`src/rtl/i2c_port_arb.sv`:
```
// i2c_port_arb: locks the I2C slave onto the first enabled pin pair that shows a START
module i2c_port_arb #(
  parameter int NPORT = 5,
  parameter int TOUT_W = 16,
  parameter int TOUT = 48000
) (
  input  logic             clk,
  input  logic             rstz,
  input  logic [NPORT-1:0] i_scl,
  input  logic [NPORT-1:0] i_sda,
  input  logic [NPORT-1:0] r_en,
  input  logic             i_sda_oe,
  output logic             o_scl,
  output logic             o_sda,
  output logic [NPORT-1:0] o_sda_oe,
  output logic [2:0]       o_sel,
  output logic             o_busy,
  output logic             o_tout
);
  localparam logic [1:0] IDLE = 2'd0, ACTIVE = 2'd1, RELEASE = 2'd2;
  logic [NPORT-1:0] scl_m, scl_s, scl_d, sda_m, sda_s, sda_d, start, stop;
  logic [1:0] st, st_n;
  logic [2:0] sel_n;
  logic rc, rc_n, abt, abt_n, tout_n, fol;
  logic [TOUT_W-1:0] cnt, cnt_n;
  assign start = scl_s & scl_d & sda_d & ~sda_s;
  assign stop = scl_s & scl_d & ~sda_d & sda_s;
  assign fol = (st_n == ACTIVE) | ((st_n == RELEASE) & ~abt_n);
  // two-flop synchronizer plus one delay stage per pair; the output flops form the second delay
  always_ff @(posedge clk or negedge rstz)
    if (!rstz) begin
      scl_m <= '1;
      scl_s <= '1;
      scl_d <= '1;
      sda_m <= '1;
      sda_s <= '1;
      sda_d <= '1;
    end else begin
      scl_m <= i_scl;
      scl_s <= scl_m;
      scl_d <= scl_s;
      sda_m <= i_sda;
      sda_s <= sda_m;
      sda_d <= sda_s;
    end
  // next-state: lowest-index START wins; disable beats timeout beats STOP
  always_comb begin
    st_n = st;
    sel_n = o_sel;
    rc_n = 1'b0;
    abt_n = abt;
    tout_n = 1'b0;
    if (st == IDLE) begin
      for (int k = NPORT - 1; k >= 0; k--)
        if (start[k] & r_en[k]) begin
          st_n = ACTIVE;
          sel_n = 3'(k);
        end
    end else if (st == ACTIVE) begin
      if (!r_en[o_sel]) begin
        st_n = RELEASE;
        abt_n = 1'b1;
      end else if (cnt == TOUT_W'(TOUT)) begin
        st_n = RELEASE;
        abt_n = 1'b1;
        tout_n = 1'b1;
      end else if (stop[o_sel]) begin
        st_n = RELEASE;
        abt_n = 1'b0;
      end
    end else begin
      rc_n = 1'b1;
      st_n = rc ? IDLE : RELEASE;
    end
    cnt_n = (st != ACTIVE || st_n != ACTIVE || scl_s[o_sel] != scl_d[o_sel]) ? '0 :
            (cnt == TOUT_W'(TOUT)) ? cnt : cnt + 1'b1;
  end
  // state and registered outputs; an aborted release drives a synthetic STOP (sda 0 then 1)
  always_ff @(posedge clk or negedge rstz)
    if (!rstz) begin
      st <= IDLE;
      rc <= 1'b0;
      abt <= 1'b0;
      cnt <= '0;
      o_scl <= 1'b1;
      o_sda <= 1'b1;
      o_sda_oe <= '0;
      o_sel <= '0;
      o_busy <= 1'b0;
      o_tout <= 1'b0;
    end else begin
      st <= st_n;
      rc <= rc_n;
      abt <= abt_n;
      cnt <= cnt_n;
      o_scl <= fol ? scl_d[sel_n] : 1'b1;
      o_sda <= fol ? sda_d[sel_n] : ~((st_n == RELEASE) & ~rc_n);
      o_sda_oe <= (st_n == ACTIVE && i_sda_oe) ? NPORT'(1) << sel_n : '0;
      o_sel <= sel_n;
      o_busy <= st_n != IDLE;
      o_tout <= tout_n;
    end
endmodule

```
`config.mk`:
```
export PLATFORM = ihp-sg13g2
export DESIGN_NAME = i2c_port_arb
export DESIGN_NICKNAME = d
export VERILOG_FILES = /design/src/rtl/i2c_port_arb.sv
export SDC_FILE = /design/constraint.sdc
export NUM_CORES = 1
export LEC_CHECK = 0
export ABC_AREA = 1
export BUFFER_PORTS_ARGS = -buffer_cell sg13g2_buf_2
export CAP_MARGIN = 0
export CORE_UTILIZATION = 46
export CTS_CLUSTER_DIAMETER = 60
export DETAILED_ROUTE_END_ITERATION = 7
export PLACE_DENSITY = 0.77
export REMOVE_ABC_BUFFERS = 1
export SLEW_MARGIN = 20
export SYNTH_ARGS = -nofsm -noshare
export SYNTH_HDL_FRONTEND = slang
export SYNTH_SLANG_ARGS = --single-unit
```
`constraint.sdc`:
```
create_clock -name clk -period 3.9 [get_ports clk]
set_clock_uncertainty 0.15 [all_clocks]
set_input_delay 0.78 -clock clk [delete_from_list [all_inputs] [get_ports clk]]
set_output_delay 0.78 -clock clk [all_outputs]
set_load 0.05 [all_outputs]
```
==> impl_results.md, run 1 <==
* Outcome: finished with violations
* Failing checks: fanout limit
* Pwr/cell area at 305 nW/um^2
* Maximum root-to-sink buffer count at 2
* CTS sink count at 62
* Die W at 138 um
* Post-Synthesis Cells at 288
* Synth Cell Area at 4850 um^2
* Starting DRT DRC Count at 138
* Layout cell share with drive strength beyond 1 at 17.0%
* Antenna-violating nets left at 0
* Maximum VDD drop at 4.59 mV
* Metal2 Routed Length at 3430 um
* Detailed-route via count at 1915
* First-pass GRT wire length at 11300 um
* GP Congestion at 0.476
* Critical path type: in -> reg
* Hold WS at 41.2 ps
* Setup TNS at 0 ps
* Layout fillers at 558
* Die area at 19000 um^2
* Req. time, crit path at 3940 ps
* Inserted Diodes at 0
* Cts bufs inserted at 17
* Initial core utilization at 48.2%
* Ranking of synthesized cells by area: dfrbpq_1 (63%), nor2_1 (7.2%), nand2_1 (6.3%)
* Post-cts sizing count at 0
* GRT overflow at 0
* Boundary Pins at 30
* Post-DP HPWL at 5290 um
* MaxCap Viol Count at 0
* CTS tree: built
* Relative slew slack at 91.5%
* Port buffer count at 29
* Min-delay worst type: reg -> reg
* Synth Register Bits at 62
* Crit. Startpoint: r_en[3]
* Pins over their fanout limit at 1
* Metal4 wire length at 258 um
* CTS Hold Bufs at 0
* # nets final at 365
* Worst-Margin Slew at 212 ps
* Hold path startpoint: scl_m[0]$_DFF_PN1_
* Vias per cell at 5.52
* Row count at 26
* Slew Viols, Final at 0
* Setup violators final at 0
* Netlist cell types at 19
* Fmax achieved at 531 MHz
* CP Capture Type: flop
* Die H at 138 um
* Clk slew on worst S/H paths at 30 ps
* Clock latency on the worst-skew pair at 330 ps
* Drt wl/cell at 19.4 um
* RSZ-0062 raised after global routing: no
* Place WS at 1680 ps
* DR pass1 iterations at 4
* Crit-path max FO at 8
* # Taps at 0
* Placed cell count at 328
* Final Non-Filler Cells at 347
* Cell taking the most area after synthesis: dfrbpq_1
* Yosys warnings at 1
* Final hold vios at 0
* Total track usage at 5.37%
* Vias in the first global route at 1992
* Core area at 10000 um^2
* Finished Cell Area at 5540 um^2
* DR WL Metal3 at 3050 um
* Most common cell in the synthesized netlist: dfrbpq_1
* Reg-to-Reg Start: o_sel[0]$_DFF_PN0_
* Register area share after synthesis at 62.6%
* Initial antenna violation count at 0
* Startpoint types: input pin
* Post-CTS Setup Inserts at 0
* Post-synth top cells: dfrbpq_1 (62), nor2_1 (48), inv_1 (46)
* DP Area at 5140 um^2
* Largest net degree at the start of global routing at 17
* Synth Area per Inst at 16.8 um^2
* Final setup margin at 2020 ps
* Final Cycle Share at 48.3%
* Top-area cell type share of the netlist area at 62.6%
* CP Data Arrival Time at 1930 ps
* Leakage power at 310 nW
* WL final at 6730 um
* Root buffer cell: buf_4
* Leading register cell type out of synthesis: dfrbpq_1
* Htree depth at 4
* DRC violations left at 0
* Clock period minus worst slack at 1880 ps
* Layout area overhead at 14.4%
## registers in the layout (all words and copies together) (netlist names), 2 cells and up
signal,count
sda_d,5
scl_m,5
sda_m,5
scl_d,5
st,2
cnt,16
sda_s,5
o_sel,3
scl_s,5
o_sda_oe,5
## stage by stage
step	total power [mW]	util, %
after detailed placement	1.22	51.2
after global routing	1.77	55.2
after global placement	1.22	51.2
after CTS	1.70	55.2
after floorplan	1.14	-
final	1.69	55.2
## cell families after synthesis
kind of cell | count (synthesis) | share of synthesized area (%)
simple gates | 165 | 28.4
xor+xnor | 1 | 0.299
buf+inv | 50 | 6.77
flops | 62 | 62.6
compound gates | 10 | 1.87
## layer usage
metal | track usage (%) | up-vias | part of all wire (%)
Metal5 | 0 | - | 0
Metal4 | 0.122 | 0 | 3.8
Metal3 | 8.28 | 47 | 45
Metal2 | 13.8 | 801 | 51
Metal1 | - | 1067 | -
## placed cells by master, fill, tap and decap left out
cell      synthesis  layout
nor3_1           18      18
buf_4             0       1
inv_1            46      48
nor2_1           48      48
nor2b_1           9       9
and2_1            1       1
nor4_1            2       2
xor2_1            1       1
inv_2             1       1
nor2_2            4       4
nand4_1           7       7
o21ai_1           7       7
dfrbpq_1         62      62
nand2b_1          6       6
nand3_1          20      20
buf_8             3      16
nor2b_2           3       3
a21oi_1           3       3
buf_2             0      29
nand2_2           5       5
buf_1             0      14
nand2_1          42      42
## where the power goes
part / internal [mW] / total, mW / switching, mW
sequential: 0.924 / 0.943 / 0.0192
clock: 0.310 / 0.474 / 0.164
combinational: 0.0889 / 0.274 / 0.185
total: 1.32 / 1.69 / 0.368
## critical path, cell delays in order
cell,delay [ps]
buf_2,60
nand2_1,50
nand3_1,60
nand3_1,110
o21ai_1,90
nand3_1,100
nor2_1,100
inv_1,50
nor2_1,90
inv_2,50
buf_1,130
buf_1,160
nor3_1,100
## worst paths after layout
kind / to / slack [ps] / cells after the start
worst max-delay path: cnt[4]$_DFF_PN0_ / 2020 / 13
worst min-delay path: scl_s[0]$_DFF_PN1_ / 40 / 0
worst max register to register: cnt[4]$_DFF_PN0_ / 2030 / 14
worst min register to register: scl_s[0]$_DFF_PN1_ / 40 / 0
max in group asynchronous: cnt[0]$_DFF_PN0_ / 2390 / 4
min in group asynchronous: scl_s[2]$_DFF_PN1_ / 510 / 1
## cell type report
type | count | area [um^2] | area share (%)
clock buffer | 17 | 392 | 7.07
timing repair buffer | 43 | 365 | 6.58
sequential | 62 | 3040 | 54.8
inverter | 47 | 258 | 4.65
multi-input combinational | 176 | 1480 | 26.7
clock inverter | 2 | 10.9 | 0.196
(Power assumes the default switching activity.)
==> run 2, diff against run 1 <==
--- a/config.mk
+++ b/config.mk
@@ -5,13 +5,13 @@
 export SDC_FILE = /design/constraint.sdc
 export NUM_CORES = 1
 export LEC_CHECK = 0
-export ABC_AREA = 1
+export ABC_AREA = 0
 export BUFFER_PORTS_ARGS = -buffer_cell sg13g2_buf_2
 export CAP_MARGIN = 0
 export CORE_UTILIZATION = 46
 export CTS_CLUSTER_DIAMETER = 60
 export DETAILED_ROUTE_END_ITERATION = 7
-export PLACE_DENSITY = 0.77
+export PLACE_DENSITY = 0.8
 export REMOVE_ABC_BUFFERS = 1
 export SLEW_MARGIN = 20
 export SYNTH_ARGS = -nofsm -noshare
==> constraint.sdc (replaced) <==
create_clock -name clk -period 1.57 [get_ports clk]
set_clock_uncertainty 0.15 [all_clocks]
set_input_delay 0.314 -clock clk [delete_from_list [all_inputs] [get_ports clk]]
set_output_delay 0.314 -clock clk [all_outputs]
set_load 0.05 [all_outputs]
==> impl_results.md, run 2 <==
* Setup TNS at 0 ps (unchanged)
* Failing checks: fanout limit (unchanged)
* Fmax achieved at 656 MHz
* CP max stage cell: mux4_1 (was buf_1)
* Crit-path max FO at 7 (was 8)
* Largest stage delay, worst path at 260 ps (was 160 ps)
* CTS sink count at 62 (unchanged)
* Antenna-violating nets left at 0 (unchanged)
* Startpoint types: flop (was input pin)
* Ranking of synthesized cells by area: dfrbpq_1 (62%), nor2_1 (3.7%), inv_1 (2.6%) (was dfrbpq_1 (63%), nor2_1 (7.2%), nand2_1 (6.3%))
* Inserted Diodes at 0 (unchanged)
* Most frequent cells in the layout: dfrbpq_1 (57), buf_1 (37), buf_2 (36) (was dfrbpq_1 (62), inv_1 (48), nor2_1 (48))
* Die H at 138 um (about the same)
* Post-DP HPWL at 5980 um (was 5290 um)
* Slew Viols, Final at 0 (unchanged)
* Clk slew on worst S/H paths at 30 ps (about the same)
* Leakage power at 290 nW (was 310 nW)
* Initial antenna violation count at 0 (unchanged)
* Most common cell in the synthesized netlist: dfrbpq_1 (unchanged)
* Die area at 19100 um^2 (was 19000 um^2)
* Pins over their fanout limit at 1 (unchanged)
* Final setup margin at 45.2 ps (was 2020 ps)
* Root buffer cell: buf_4 (unchanged)
* CTS tree: built (unchanged)
* Cell taking the most area after synthesis: dfrbpq_1 (unchanged)
* Port buffer count at 29 (unchanged)
* Max reg flops at 16 (unchanged)
* Commonest non-fill, non-tap cell in the layout: dfrbpq_1 (unchanged)
* Maximum VDD drop at 4.21 mV (was 4.59 mV)
* Maximum root-to-sink buffer count at 2 (unchanged)
* # Taps at 0 (unchanged)
* Layout cell share with drive strength beyond 1 at 23.6% (was 17.0%)
* Post-synth top cells: dfrbpq_1 (62), nor2_1 (25), inv_1 (23) (was dfrbpq_1 (62), nor2_1 (48), inv_1 (46))
* Outcome: finished with violations (unchanged)
* Metal4 wire length at 519 um (was 258 um)
* Pwr/cell area at 723 nW/um^2 (was 305 nW/um^2)
* Req. time, crit path at 1620 ps (was 3940 ps)
* Final hold vios at 0 (unchanged)
* Metal2 Routed Length at 4410 um (was 3430 um)
* Total track usage at 6.15% (was 5.37%)
* Final Util at 61.4% (was 55.2%)
* Register area share after synthesis at 61.9% (was 62.6%)
* Most flops, register: cnt (unchanged)
* Yosys warnings at 1 (unchanged)
* Area of the multi-input gates at 1710 um^2 (was 1480 um^2)
* Layout area overhead at 26.3% (was 14.4%)
* Post-Synthesis Cells at 243 (was 288)
* Leading register cell type out of synthesis: dfrbpq_1 (unchanged)
* Worst path bufs/invs at 4 (was 5)
* DR pass1 iterations at 4 (unchanged)
* First-pass GRT wire length at 13100 um (was 11300 um)
* Drt wl/cell at 23.2 um (was 19.4 um)
* Setup violators final at 0 (unchanged)
* MaxCap Viol Count at 0 (unchanged)
* Worst-Margin Slew at 224 ps (was 212 ps)
* Power consumption at 4.48 mW (was 1.69 mW)
* Core area at 10100 um^2 (was 10000 um^2)
* WL final at 8050 um (was 6730 um)
* Min-delay worst type: reg -> reg (unchanged)
* Finished Cell Area at 6200 um^2 (was 5540 um^2)
* Cts bufs inserted at 17 (unchanged)
* Final Cycle Share at 97.1%
* Clock period minus worst slack at 1520 ps
* Register area at 3050 um^2 (was 3040 um^2)
* Initial core utilization at 48.6% (was 48.2%)
* Htree depth at 4 (unchanged)
* Relative slew slack at 91.1% (was 91.5%)
* Synth Cell Area at 4910 um^2 (was 4850 um^2)
* Top Family by Delay on Critical Path: buffers and inverters (was simple AND/OR/NAND/NOR gates)
* Die W at 138 um (about the same)
* DP Area at 5480 um^2 (was 5140 um^2)
* Critical path type: reg -> reg (was in -> reg)
* CP Capture Type: flop (unchanged)
* Place WS at -80.1 ps (was 1680 ps)
* Vias in the first global route at 2117 (was 1992)
* Row count at 26 (unchanged)
* GRT overflow at 0 (unchanged)
* Largest net degree at the start of global routing at 17 (unchanged)
* Layout fillers at 483 (was 558)
* Crit-path cells: buf_2 -> buf_2 -> mux4_1 -> nor3_1 -> a21o_1 -> o21ai_1 -> buf_4 -> buf_4 -> nor2_1 (was buf_2 -> nand2_1 -> nand3_1 -> nand3_1 -> o21ai_1 -> nand3_1 -> nor2_1 -> inv_1 -> nor2_1 -> inv_2 -> buf_1 -> buf_1 -> nor3_1)
* GP Congestion at 0.520 (was 0.476)
* Clock latency on the worst-skew pair at 330 ps (about the same)
* Vias per cell at 5.94 (was 5.52)
* DRC violations left at 0 (unchanged)
* Detailed-route via count at 2061 (was 1915)
* CP Data Arrival Time at 1570 ps (was 1930 ps)
* Synth Area per Inst at 20.2 um^2 (was 16.8 um^2)
* Boundary Pins at 30 (unchanged)
* DR WL Metal3 at 3120 um (was 3050 um)
* Netlist cell types at 33 (was 19)
* Top-area cell type share of the netlist area at 61.9% (was 62.6%)
* RSZ-0062 raised after global routing: yes (was no)
* Starting DRT DRC Count at 166 (was 138)
* # nets final at 365 (unchanged)
* Synth Register Bits at 62 (unchanged)
run 2: cell count changes in the layout (fill, tap and decap cells not counted), sizes merged, moves of 11 or more:
cell         previous run  this run
nand2                  47         9
nand3                  20         8
buf                    60        98
inv                    49        25
dlygate4sd3             0        11
nor2                   52        27
run 2: power by group:
| part | switching [mW] | total, mW | internal [mW] |
|---|---|---|---|
| Combinational | 0.506 | 0.932 | 0.426 |
| Sequential | 0.0604 | 2.36 | 2.30 |
| Clock | 0.425 | 1.19 | 0.769 |
run 2: final cells by class:
type,instances,share of cell area (%)
clock inverter,2,0.176
multi-input combinational,151,27.6
inverter,23,2.08
timing repair buffer,92,14.7
clock buffer,17,6.32
sequential,62,49.2
run 2: timing repair:
action | CTS | global route
gates resized for setup | 1 | 18
setup endpoints to repair | 19 | 23
pin swaps | 1 | 9
endpoints found under the hold margin | 11 | 0
hold buffers | 11 | 0
setup buffers | 1 | 4
run 2: final timing paths:
path | from | endpoint | slack [ps] | cells past startpoint
setup / recovery | o_sel[0]$_DFF_PN0_ | cnt[1]$_DFF_PN0_ | 50 | 9
min in group asynchronous | rstz | cnt[8]$_DFF_PN0_ | 60 | 1
setup reg to reg | o_sel[0]$_DFF_PN0_ | cnt[1]$_DFF_PN0_ | 50 | 9
hold / removal | scl_m[1]$_DFF_PN1_ | scl_s[1]$_DFF_PN1_ | 40 | 0
hold reg to reg | scl_m[1]$_DFF_PN1_ | scl_s[1]$_DFF_PN1_ | 40 | 0
max in group asynchronous | rstz | scl_m[4]$_DFF_PN1_ | 770 | 3
run 2: metrics by stage:
| step | hold WS, ps | cells |
|---|---|---|
| after floorplan | 33.6 | 236 |
| after global placement | 34.3 | 312 |
| after detailed placement | 34.2 | 312 |
| after CTS | 43.8 | 343 |
| after global routing | 45.4 | 347 |
| final | 41.6 | 347 |
run 2: cell families (layout without fill, tap and decap cells):
kind of cell / after synthesis / after routing / share of synthesized area, %
DFF: 62 / 62 / 61.9
buffers and inverters: 30 / 134 / 4.55
AOI/OAI and AO/OA: 23 / 23 / 5.25
muxes: 7 / 7 / 3.40
xor gates and xnor gates: 15 / 15 / 4.44
and+or+nand+nor: 106 / 106 / 20.5
run 2: layer usage:
layer / part of all wire, % / vias to the layer above / GRT usage [%]
Metal5: 0 / - / 0
Metal4: 6.4 / 0 / 0.560
Metal3: 39 / 74 / 8.74
Metal2: 55 / 889 / 16.3
Metal1: - / 1098 / -
==> run 3, diff against run 2 <==
--- a/config.mk
+++ b/config.mk
@@ -11,7 +11,7 @@
 export CORE_UTILIZATION = 46
 export CTS_CLUSTER_DIAMETER = 60
 export DETAILED_ROUTE_END_ITERATION = 7
-export PLACE_DENSITY = 0.8
+export PLACE_DENSITY = 0.77
 export REMOVE_ABC_BUFFERS = 1
 export SLEW_MARGIN = 20
 export SYNTH_ARGS = -nofsm -noshare
==> constraint.sdc (replaced) <==
create_clock -name clk -period 1.9 [get_ports clk]
set_clock_uncertainty 0.15 [all_clocks]
set_input_delay 0.38 -clock clk [delete_from_list [all_inputs] [get_ports clk]]
set_output_delay 0.38 -clock clk [all_outputs]
set_load 0.05 [all_outputs]
==> impl_results.md, run 3 (synthesis gave the netlist of run 2 again) <==
* Outcome: finished with violations (unchanged)
* Failing checks: fanout limit (unchanged)
* Most flops, register: cnt (unchanged)
* CP Capture Type: flop (unchanged)
* Setup TNS at 0 ps (unchanged)
* CP Data Arrival Time at 1740 ps (was 1570 ps)
* Boundary Pins at 30 (unchanged)
* Cts bufs inserted at 17 (unchanged)
* Setup violators final at 0 (unchanged)
* Maximum VDD drop at 6.73 mV (was 4.21 mV)
* Startpoint types: flop (unchanged)
* Layout cell share with drive strength beyond 1 at 17.2% (was 23.6%)
* DRC violations left at 0 (unchanged)
* WL final at 7550 um (was 8050 um)
* Commonest non-fill, non-tap cell in the layout: dfrbpq_1 (unchanged)
* Maximum root-to-sink buffer count at 2 (unchanged)
* Clock latency on the worst-skew pair at 330 ps (about the same)
* CTS tree: built (unchanged)
* CTS sink count at 62 (unchanged)
* Reg-to-Reg Start: o_sel[0]$_DFF_PN0_ (unchanged)
* Hold endpoint: scl_s[4]$_DFF_PN1_ (was scl_s[1]$_DFF_PN1_)
* Inserted Diodes at 0 (unchanged)
* Crit-path cells: buf_2 -> nor2_1 -> nand3_1 -> or2_1 -> a221oi_1 -> nor2b_2 -> nand3b_1 -> buf_4 -> nor3_1 (was buf_2 -> buf_2 -> mux4_1 -> nor3_1 -> a21o_1 -> o21ai_1 -> buf_4 -> buf_4 -> nor2_1)
* Vias per cell at 6.14 (was 5.94)
* Final hold vios at 0 (unchanged)
* GRT overflow at 0 (unchanged)
* DR pass1 iterations at 4 (unchanged)
* Total track usage at 5.84% (was 6.15%)
* Die area at 19100 um^2 (unchanged)
* Port buffer count at 29 (unchanged)
* Flop-to-flop setup slack at 190 ps (was 50 ps)
* Post-DP HPWL at 5650 um (was 5980 um)
* Placed cell count at 284 (was 312)
* # nets final at 332 (was 365)
* Worst hold path depth at 0 (unchanged)
* Detailed-route via count at 1927 (was 2061)
* Post-cts sizing count at 0 (was 1)
* Root buffer cell: buf_4 (unchanged)
* Pwr/cell area at 613 nW/um^2 (was 723 nW/um^2)
* Layout fillers at 512 (was 483)
* Layout area overhead at 18.1% (was 26.3%)
* Row count at 26 (unchanged)
* Max reg flops at 16 (unchanged)
* Top Family by Delay on Critical Path: simple AND/OR/NAND/NOR gates (was buffers and inverters)
* Reg2Reg Depth at 9 (unchanged)
* Vias in the first global route at 2012 (was 2117)
* Htree depth at 4 (unchanged)
* Final Cycle Share at 89.7% (was 97.1%)
* Hold path startpoint: scl_m[4]$_DFF_PN1_ (was scl_m[1]$_DFF_PN1_)
* CP max stage cell: dfrbpq_1 (was mux4_1)
* # Taps at 0 (unchanged)
* Power consumption at 3.55 mW (was 4.48 mW)
* Slew Viols, Final at 0 (unchanged)
* RSZ-0062 raised after global routing: no (was yes)
* Relative slew slack at 83.6% (was 91.1%)
* Starting DRT DRC Count at 137 (was 166)
* Most frequent cells in the layout: dfrbpq_1 (62), buf_2 (31), inv_1 (25), nor2_1 (25), buf_1 (17) (was dfrbpq_1 (57), buf_1 (37), buf_2 (36))
* Metal2 Routed Length at 3970 um (was 4410 um)
* Die H at 138 um (unchanged)
* Largest net degree at the start of global routing at 17 (unchanged)
* Worst-Margin Slew at 410 ps (was 224 ps)
* Crit-path max FO at 8 (was 7)
* First-pass GRT wire length at 12300 um (was 13100 um)
* Register area at 3040 um^2 (was 3050 um^2)
* Reg-to-reg endpoint: o_sda_oe[0]$_DFF_PN0_ (was cnt[1]$_DFF_PN0_)
* MaxCap Viol Count at 0 (unchanged)
* Largest stage delay, worst path at 280 ps (was 260 ps)
* Critical path type: reg -> reg (unchanged)
* Req. time, crit path at 1940 ps (was 1620 ps)
* Crit. Startpoint: o_sel[0]$_DFF_PN0_ (unchanged)
* Core area at 10100 um^2 (unchanged)
* Die W at 138 um (unchanged)
* Min-delay worst type: reg -> reg (unchanged)
* Clock period minus worst slack at 1710 ps (was 1520 ps)
* Initial core utilization at 48.6% (unchanged)
* Final Non-Filler Cells at 314 (was 347)
* Worst path bufs/invs at 2 (was 4)
* Pins over their fanout limit at 1 (unchanged)
* Fmax achieved at 587 MHz (was 656 MHz)
* Leakage power at 307 nW (was 290 nW)
* Drt wl/cell at 24.0 um (was 23.2 um)
* Clk slew on worst S/H paths at 30 ps (about the same)
* Antenna-violating nets left at 0 (unchanged)
* DR WL Metal3 at 3170 um (was 3120 um)
* Area of the multi-input gates at 1650 um^2 (was 1710 um^2)
* Initial antenna violation count at 0 (unchanged)
* GP Congestion at 0.475 (was 0.520)
* Metal4 wire length at 405 um (was 519 um)
-- run 3: cell count changes in the layout (fill, tap and decap cells not counted), moves of 2 or more --
cell	change
buf_4	-5
buf_2	-5
dfrbpq_1	+5
buf_1	-20
buf_8	-2
nor2_2	-2
nor4_2	-3
inv_2	-2
nor2_1	+2
inv_1	+2
nor3_1	+2
dfrbpq_2	-5
nor4_1	+3
nor3_2	-2
-- run 3: layout make-up --
| type | count | share of cell area (%) |
|---|---|---|
| multi-input cells | 151 | 28.4 |
| clock inverters | 2 | 0.188 |
| clock buffers | 17 | 6.76 |
| inverters | 23 | 2.16 |
| flip-flops and latches | 62 | 52.4 |
| repair buffers | 59 | 10.1 |
-- run 3: timing repair --
action / CTS / global route
hold buffers: 8 / 2
endpoints found under the setup margin: 0 / 2
setup buffers: 0 / 1
hold endpoints to repair: 8 / 2
-- run 3: how the worst max path moves through the flow --
stage	to	depth (start not counted)
after floorplan	cnt[10]$_DFF_PN0_	6
after global placement	o_sda$_DFF_PN1_	8
after detailed placement	o_scl$_DFF_PN1_	8
after CTS	o_sda_oe[0]$_DFF_PN0_	8
after global routing	o_sda_oe[3]$_DFF_PN0_	9
final	o_sda_oe[0]$_DFF_PN0_	9
-- run 3: per-stage QoR --
step	utilization (%)	worst slack [ps]	instance area, um^2	hold slack [ps]
final	57.4	195	5800	41.7
after global routing	57.4	39.0	5800	44.8
after CTS	56.9	141	5750	1.79
after detailed placement	51.7	57.2	5210	34.2
after global placement	51.7	158	5210	34.0
after floorplan	-	145	4810	33.6
-- run 3: report_power, final --
part           switching [mW]  internal [mW]
Sequential             0.0674           1.89
Combinational           0.349          0.260
Clock                   0.349          0.636
-- run 3: per-layer routing --
| metal | up-vias | GRT usage, % | share of wire [%] |
|---|---|---|---|
| Metal5 | - | 0 | 0 |
| Metal4 | 0 | 0.170 | 5.4 |
| Metal3 | 61 | 8.85 | 42 |
| Metal2 | 835 | 15.2 | 53 |
| Metal1 | 1031 | - | - |
